<file path="src/rtl/alu_arb_pkg.sv">
// Shared types for the ALU arbiter: FSM states and ALU unit-group codes.
// The ALU decoder reads alu_fun[3:2] as one of the FUN_* groups.
package alu_arb_pkg;

  typedef enum logic [1:0] {
    S_IDLE,
    S_ISSUE,
    S_WAIT,
    S_RESP
  } state_e;

  localparam logic [1:0] FUN_ARITH = 2'b00;
  localparam logic [1:0] FUN_LOGIC = 2'b01;
  localparam logic [1:0] FUN_CMP   = 2'b10;
  localparam logic [1:0] FUN_SHIFT = 2'b11;

  function automatic logic [1:0] fun_group(input logic [3:0] fun);
    return fun[3:2];
  endfunction

endpackage

</file>
<file path="src/rtl/alu_arb_if.sv">
// Request, ALU-issue and response bundle between clients, arbiter and ALU.
// slave = arbiter side, master = environment (clients, ALU, consumer).
interface alu_arb_if #(
  parameter int DATA_W = 16,
  parameter int RES_W  = 32
);

  logic                     req0_valid;
  logic                     req0_ready;
  logic signed [DATA_W-1:0] req0_a;
  logic signed [DATA_W-1:0] req0_b;
  logic [3:0]               req0_fun;

  logic                     req1_valid;
  logic                     req1_ready;
  logic signed [DATA_W-1:0] req1_a;
  logic signed [DATA_W-1:0] req1_b;
  logic [3:0]               req1_fun;

  logic signed [DATA_W-1:0] alu_a;
  logic signed [DATA_W-1:0] alu_b;
  logic [3:0]               alu_fun;
  logic                     alu_en;
  logic [RES_W-1:0]         alu_result;
  logic                     alu_out_valid;

  logic                     rsp_valid;
  logic                     rsp_ready;
  logic                     rsp_id;
  logic [RES_W-1:0]         rsp_result;
  logic                     rsp_err;

  modport slave (
    input  req0_valid, req0_a, req0_b, req0_fun,
    input  req1_valid, req1_a, req1_b, req1_fun,
    output req0_ready, req1_ready,
    output alu_a, alu_b, alu_fun, alu_en,
    input  alu_result, alu_out_valid,
    output rsp_valid, rsp_id, rsp_result, rsp_err,
    input  rsp_ready
  );

  modport master (
    output req0_valid, req0_a, req0_b, req0_fun,
    output req1_valid, req1_a, req1_b, req1_fun,
    input  req0_ready, req1_ready,
    input  alu_a, alu_b, alu_fun, alu_en,
    output alu_result, alu_out_valid,
    input  rsp_valid, rsp_id, rsp_result, rsp_err,
    output rsp_ready
  );

endinterface

</file>
<file path="src/rtl/alu_arbiter_rr_arb2.sv">
// Two-way round-robin picker: on a tie the side not granted last time wins.
module rr_arb2 (
  input  logic v0_i,
  input  logic v1_i,
  input  logic last_i,
  output logic gnt_o,
  output logic id_o
);

  assign gnt_o = v0_i | v1_i;
  assign id_o  = (v0_i & v1_i) ? ~last_i : v1_i;

endmodule

</file>
<file path="src/rtl/alu_arbiter.sv">
// Round-robin sequencer for two clients sharing one registered ALU.
// Optional WAIT watchdog enabled by defining ALU_ARB_TIMEOUT_EN.
module alu_arbiter
  import alu_arb_pkg::*;
#(
  parameter int DATA_W  = 16,
  parameter int RES_W   = 32,
  parameter int TIMEOUT = 15
) (
  input logic      CLK,
  input logic      RST,
  alu_arb_if.slave bus
);

  state_e state_q, state_d;

  logic                     ptr_q;
  logic                     id_q;
  logic                     en_q;
  logic                     vld_q;
  logic signed [DATA_W-1:0] a_q;
  logic signed [DATA_W-1:0] b_q;
  logic [3:0]               fun_q;
  logic [RES_W-1:0]         res_q;

  logic gnt;
  logic gnt_id;
  logic accept;
  logic alu_done;
  logic tmo;
  logic rsp_hs;

  if (TIMEOUT < 1) begin : g_tmo_chk
    $error("TIMEOUT must be at least 1");
  end

  rr_arb2 u_pick (
    .v0_i   (bus.req0_valid),
    .v1_i   (bus.req1_valid),
    .last_i (ptr_q),
    .gnt_o  (gnt),
    .id_o   (gnt_id)
  );

  assign accept   = (state_q == S_IDLE) && gnt;
  assign alu_done = (state_q == S_WAIT) && bus.alu_out_valid;
  assign rsp_hs   = (state_q == S_RESP) && bus.rsp_ready;

  assign bus.req0_ready = accept && !gnt_id;
  assign bus.req1_ready = accept && gnt_id;

`ifdef ALU_ARB_TIMEOUT_EN
  localparam int CW = $clog2(TIMEOUT + 1);

  logic [CW-1:0] cnt_q;
  logic          err_q;

  // cnt_q counts WAIT cycles already spent without a result
  assign tmo = (state_q == S_WAIT) && !bus.alu_out_valid &&
               (cnt_q == CW'(TIMEOUT - 1));

  always_ff @(posedge CLK or posedge RST) begin
    if (RST) begin
      cnt_q <= '0;
      err_q <= 1'b0;
    end else begin
      if (state_q == S_ISSUE) begin
        cnt_q <= '0;
      end else if (state_q == S_WAIT) begin
        cnt_q <= cnt_q + 1'b1;
      end
      if (rsp_hs) begin
        err_q <= 1'b0;
      end else if (tmo) begin
        err_q <= 1'b1;
      end
    end
  end

  assign bus.rsp_err = err_q;
`else
  assign tmo         = 1'b0;
  assign bus.rsp_err = 1'b0;
`endif

  always_ff @(posedge CLK or posedge RST) begin
    if (RST) begin
      state_q <= S_IDLE;
    end else begin
      state_q <= state_d;
    end
  end

  always_comb begin
    state_d = state_q;
    unique case (state_q)
      S_IDLE:  if (gnt) state_d = S_ISSUE;
      S_ISSUE: state_d = S_WAIT;
      S_WAIT:  if (bus.alu_out_valid || tmo) state_d = S_RESP;
      S_RESP:  if (bus.rsp_ready) state_d = S_IDLE;
      default: state_d = S_IDLE;
    endcase
  end

  always_ff @(posedge CLK or posedge RST) begin
    if (RST) begin
      ptr_q <= 1'b1;
      id_q  <= 1'b0;
      en_q  <= 1'b0;
      vld_q <= 1'b0;
      a_q   <= '0;
      b_q   <= '0;
      fun_q <= '0;
      res_q <= '0;
    end else begin
      en_q <= accept;
      if (accept) begin
        ptr_q <= gnt_id;
        id_q  <= gnt_id;
        a_q   <= gnt_id ? bus.req1_a   : bus.req0_a;
        b_q   <= gnt_id ? bus.req1_b   : bus.req0_b;
        fun_q <= gnt_id ? bus.req1_fun : bus.req0_fun;
      end
      if (alu_done) begin
        res_q <= bus.alu_result;
      end else if (tmo) begin
        res_q <= '0;
      end
      if (alu_done || tmo) begin
        vld_q <= 1'b1;
      end else if (rsp_hs) begin
        vld_q <= 1'b0;
      end
    end
  end

  assign bus.alu_a      = a_q;
  assign bus.alu_b      = b_q;
  assign bus.alu_fun    = fun_q;
  assign bus.alu_en     = en_q;
  assign bus.rsp_valid  = vld_q;
  assign bus.rsp_id     = id_q;
  assign bus.rsp_result = res_q;

endmodule

</file>
<file path="src/flat_wrapper.sv">
// flat-port wrapper written by rule: the top's interface ports become plain ports
module alu_arbiter_flat import alu_arb_pkg::*;
#(
  parameter int DATA_W  = 16,
  parameter int RES_W   = 32,
  parameter int TIMEOUT = 15
)
  (CLK, RST, bus_req0_valid, bus_req0_a, bus_req0_b, bus_req0_fun, bus_req1_valid, bus_req1_a, bus_req1_b, bus_req1_fun, bus_req0_ready, bus_req1_ready, bus_alu_a, bus_alu_b, bus_alu_fun, bus_alu_en, bus_alu_result, bus_alu_out_valid, bus_rsp_valid, bus_rsp_id, bus_rsp_result, bus_rsp_err, bus_rsp_ready);
  alu_arb_if #(.DATA_W(DATA_W), .RES_W(RES_W)) bus_i ();
  input logic CLK;
  input logic RST;
  input wire logic [$bits(bus_i.req0_valid)-1:0] bus_req0_valid;
  input wire logic [$bits(bus_i.req0_a)-1:0] bus_req0_a;
  input wire logic [$bits(bus_i.req0_b)-1:0] bus_req0_b;
  input wire logic [$bits(bus_i.req0_fun)-1:0] bus_req0_fun;
  input wire logic [$bits(bus_i.req1_valid)-1:0] bus_req1_valid;
  input wire logic [$bits(bus_i.req1_a)-1:0] bus_req1_a;
  input wire logic [$bits(bus_i.req1_b)-1:0] bus_req1_b;
  input wire logic [$bits(bus_i.req1_fun)-1:0] bus_req1_fun;
  output wire logic [$bits(bus_i.req0_ready)-1:0] bus_req0_ready;
  output wire logic [$bits(bus_i.req1_ready)-1:0] bus_req1_ready;
  output wire logic [$bits(bus_i.alu_a)-1:0] bus_alu_a;
  output wire logic [$bits(bus_i.alu_b)-1:0] bus_alu_b;
  output wire logic [$bits(bus_i.alu_fun)-1:0] bus_alu_fun;
  output wire logic [$bits(bus_i.alu_en)-1:0] bus_alu_en;
  input wire logic [$bits(bus_i.alu_result)-1:0] bus_alu_result;
  input wire logic [$bits(bus_i.alu_out_valid)-1:0] bus_alu_out_valid;
  output wire logic [$bits(bus_i.rsp_valid)-1:0] bus_rsp_valid;
  output wire logic [$bits(bus_i.rsp_id)-1:0] bus_rsp_id;
  output wire logic [$bits(bus_i.rsp_result)-1:0] bus_rsp_result;
  output wire logic [$bits(bus_i.rsp_err)-1:0] bus_rsp_err;
  input wire logic [$bits(bus_i.rsp_ready)-1:0] bus_rsp_ready;
  assign bus_i.req0_valid = bus_req0_valid;
  assign bus_i.req0_a = bus_req0_a;
  assign bus_i.req0_b = bus_req0_b;
  assign bus_i.req0_fun = bus_req0_fun;
  assign bus_i.req1_valid = bus_req1_valid;
  assign bus_i.req1_a = bus_req1_a;
  assign bus_i.req1_b = bus_req1_b;
  assign bus_i.req1_fun = bus_req1_fun;
  assign bus_req0_ready = bus_i.req0_ready;
  assign bus_req1_ready = bus_i.req1_ready;
  assign bus_alu_a = bus_i.alu_a;
  assign bus_alu_b = bus_i.alu_b;
  assign bus_alu_fun = bus_i.alu_fun;
  assign bus_alu_en = bus_i.alu_en;
  assign bus_i.alu_result = bus_alu_result;
  assign bus_i.alu_out_valid = bus_alu_out_valid;
  assign bus_rsp_valid = bus_i.rsp_valid;
  assign bus_rsp_id = bus_i.rsp_id;
  assign bus_rsp_result = bus_i.rsp_result;
  assign bus_rsp_err = bus_i.rsp_err;
  assign bus_i.rsp_ready = bus_rsp_ready;
  alu_arbiter #(.DATA_W(DATA_W), .RES_W(RES_W), .TIMEOUT(TIMEOUT)) u_core (.CLK(CLK), .RST(RST), .bus(bus_i));
endmodule
</file>
<file path="config.mk">
export PLATFORM = ihp-sg13g2
export DESIGN_NAME = alu_arbiter_flat
export DESIGN_NICKNAME = d
export VERILOG_FILES = /design/src/rtl/alu_arb_pkg.sv /design/src/rtl/alu_arb_if.sv /design/src/rtl/alu_arbiter_rr_arb2.sv /design/src/rtl/alu_arbiter.sv /design/src/flat_wrapper.sv
export SDC_FILE = /design/constraint.sdc
export NUM_CORES = 1
export LEC_CHECK = 0
export ABC_AREA = 1
export ABC_CLOCK_PERIOD_IN_PS = 2200
export BUFFER_PORTS_ARGS = -buffer_cell sg13g2_buf_2
export CORE_ASPECT_RATIO = 1.75
export CORE_MARGIN = 20
export CORE_UTILIZATION = 47
export DETAILED_ROUTE_END_ITERATION = 10
export GPL_TIMING_DRIVEN = 0
export PLACE_DENSITY_LB_ADDON = 0.12
export SLEW_MARGIN = 20
export SYNTH_ARGS = -nofsm -noshare
export SYNTH_HDL_FRONTEND = slang
export SYNTH_SLANG_ARGS = --single-unit
</file>
<file path="constraint.sdc">
create_clock -name CLK -period 2.2 [get_ports CLK]
set_input_delay 0.22 -clock CLK [delete_from_list [all_inputs] [get_ports CLK]]
set_output_delay 0.22 -clock CLK [all_outputs]
set_load 0.005 [all_outputs]
</file>
==> results.md <==
* Largest net degree at the start of global routing at 17
* Initial antenna violation count at 0
* Layout cell share with drive strength beyond 1 at 42.11%
* Clk root buf: buf_8
* Max-slew violations at 0
* Min-Delay Path Depth at 3
* Final Hold Vio Count at 0
* Post-Route Setup TNS at 0 ns
* HPWL Detailed at 14780 microns
* Post-layout net count at 657
* Hold_sp: bus_req0_a[15]
* Ports at 184
* Vias at 3204
* Tightest Pin Transition at 0.3129 ns
* Most frequent CP cell: nand2_1
* CP arrival at 1.50 ns
* Max transition margin at 87.52%
* Placement Cell Area at 0.008103 sq mm
* Site Rows at 39
* Initial DRC Count at 167
* Pleak at 0.3070 uW
* Reg clk slew, reported paths at 0.03 ns
* CTS tree: done
* CTS sink cnt at 74
* Min-delay worst type: input port to register
* GRT overflow at 0
* Kind of critical path: register to primary output
* Startpoint class of the critical path: register
* Net Count, Synth at 416
* Pre-antenna DRT Iters at 4
* Post_cts resized at 0
* Hold path endpoint: u_core.bus.alu_a[15]
* Reg2reg start: u_core.ptr_q
* Area Growth Syn to Fin at 44.20%
* Placer Congestion at 0.5799
* CP max-delay cell: buf_1
* RSZ-0062 raised after global routing: no
* Reg2Reg Setup Slack at 0.65 ns
* Status: finished with violations
* Area contributors post-synth: dfrbpq_1 (59%), nand3_1 (11%), mux2_1 (9.4%)
* Initial core utilization at 48.65%
* Fin area at 0.008885 sq mm
* Synth area leader: dfrbpq_1
* Design Power at 6140 uW
* Post-Layout Cell Count at 551
* WHS at 0.1172 ns
* Cells along the critical path: inv_1, nand2_1, buf_4, buf_1, nand2_1, buf_4, buf_1, buf_8, nand2_1, inv_1, buf_2
* CP Data Required Time at 1.98 ns
* CTS Hold Bufs at 0
* Die height at 191.5 microns
* Synth Instances at 306
* Worst Clk Skew at 0.008168 ns
* Number of cells on the worst reg-to-reg path at 11
* Flops & latches, synth at 74
* Crit path time final at 1.720 ns
* Chip width at 126.6 microns
* Core Area at 0.01267 sq mm
* First-pass GRT wire length at 26040 microns
* GRT Resource Usage Total at 10.13%
* Syn avg cell area at 20.14 sq um
* Routed wire length at 17810 microns
* PwrDens at 691.0 mW/mm^2
* Die ar. at 0.02423 sq mm
* Post-route ant nets at 0
* Post-CTS setup buffers at 0
* Largest stage delay, worst path at 0.21 ns
* Netlist Area Pre-Place at 0.006162 sq mm
* Num tapcells at 0
* Num CTS Buffers at 17
* Syn. warnings at 1
* Tcrit/Tclk final at 78.20%
* Vias in the first global route at 3420
* Fmax at 581.3 MHz
* Distinct cells, synth at 18
* Worst skew pair latency at 0.29 ns
* Element type at the critical path end: primary output
* Number of buffers added on ports at 182
* Max-fanout violation count at 1
* FF-to-FF End: u_core.bus.alu_a[1]
* Level count of the clock H-tree at 4
* CTS max path bufs at 2
* Setup violations, final at 0
* DRC Markers at 0
* Filler instances at 617
* Failing checks: fanout limit
* Max-cap viol count at 0
* Placed cells at 528
* Yosys top cell area share at 58.83%
* Maximum VDD drop at 5.884 mV
* Sequential fraction of the synthesis area at 58.83%
* Number of diodes at 0
* Via/cell ratio at 5.815
* Drt wl/cell at 32.32 microns
* CP Max Fanout at 8
-- cells in the mapped netlist (all sizes together) --
| cell | instances |
|---|---|
| nand2 | 41 |
| tielo | 1 |
| buf | 28 |
| o21ai | 3 |
| nand4 | 36 |
| mux2 | 32 |
| inv | 11 |
| nor3 | 1 |
| nor2 | 4 |
| nand3 | 75 |
| dfrbpq | 74 |
-- sequential cells by signal (all words and copies together), names as in the netlist --
register / cells
u_core.bus.rsp_id: 1
u_core.bus.alu_fun: 4
u_core.ptr_q: 1
u_core.bus.alu_a: 16
u_core.bus.rsp_valid: 1
u_core.bus.rsp_result: 32
u_core.bus.alu_b: 16
u_core.state_q: 2
u_core.bus.alu_en: 1
-- metal layers --
layer / GRT usage (%) / wire (microns)
Metal2: 27.47 / 9997
Metal5: 0 / 7
Metal3: 14.53 / 7420
Metal4: 0.1366 / 385
-- worst max-delay path: cells and delay by family (launching register included) --
| family | cells | cell delay, ns |
|---|---|---|
| and+or+nand+nor | 3 | 0.20 |
| DFF | 1 | 0.17 |
| buffers and inverters | 8 | 0.86 |
-- cell families (layout without fill, tap and decap cells) --
family                 count (synthesis)  in the layout  synth area share [%]
multiplexers                          32             32                 9.423
AND/OR/NAND/NOR                      157            157                 23.50
AO/OA/AOI/OAI                          3              3                0.4417
flip-flops                            74             74                 58.83
buffers and inverters                 39            284                 7.686
other                                  1              1                0.1178
-- report_power, final --
part	switching (uW)	internal [uW]
Combinational	759	897
Sequential	216	2720
Clock	453	1090
Total	1430	4710
-- placed cells by master (no fill, tap or decap) --
cell type  Yosys  layout
inv_4          2       2
nand2_1       31      31
inv_8          1       1
nor2_1         3       3
buf_4          4       4
mux2_1        32      32
buf_1          9      49
nand3_1       75      75
nand2_2       10      10
buf_2          6     188
inv_1          8      14
nor3_1         1       1
buf_16         0      16
buf_8          9      10
nor2_2         1       1
o21ai_1        3       3
tielo          1       1
dfrbpq_1      74      74
nand4_1       36      36
-- how the worst max path moves through the flow --
| stage | cells past startpoint | from | end | slack, ns |
|---|---|---|---|---|
| floorplan | 1 | RST | u_core.bus.alu_a[0] | 0.48 |
| global placement | 2 | RST | u_core.bus.alu_a[0] | -0.05 |
| detailed placement | 11 | bus_req0_valid | u_core.bus.alu_a[1] | 0.60 |
| CTS | 11 | u_core.ptr_q | bus_req0_ready | 0.48 |
| global route | 11 | u_core.ptr_q | bus_req0_ready | 0.35 |
| finish | 11 | u_core.ptr_q | bus_req0_ready | 0.48 |
-- layout make-up --
class	instances	area, sq um	share of cell area [%]
tie	1	7.258	0.08168
buffer	28	390.1	4.390
sequential	74	3625	40.80
clock inverter	6	32.66	0.3676
inverter	11	83.46	0.9394
clock buffer	17	749.3	8.434
multi-input combinational	192	2056	23.14
timing repair buffer	222	1941	21.85
-- metrics by stage --
step                utilization [%]  worst slack [ns]
detailed placement            63.97            0.5956
floorplan                         -            0.4843
finish                        70.15            0.4796
CTS                           70.15            0.4796
global route                  70.15            0.3515
global placement              61.68          -0.04955
No activity file was read; power rests on OpenSTA's default activity.
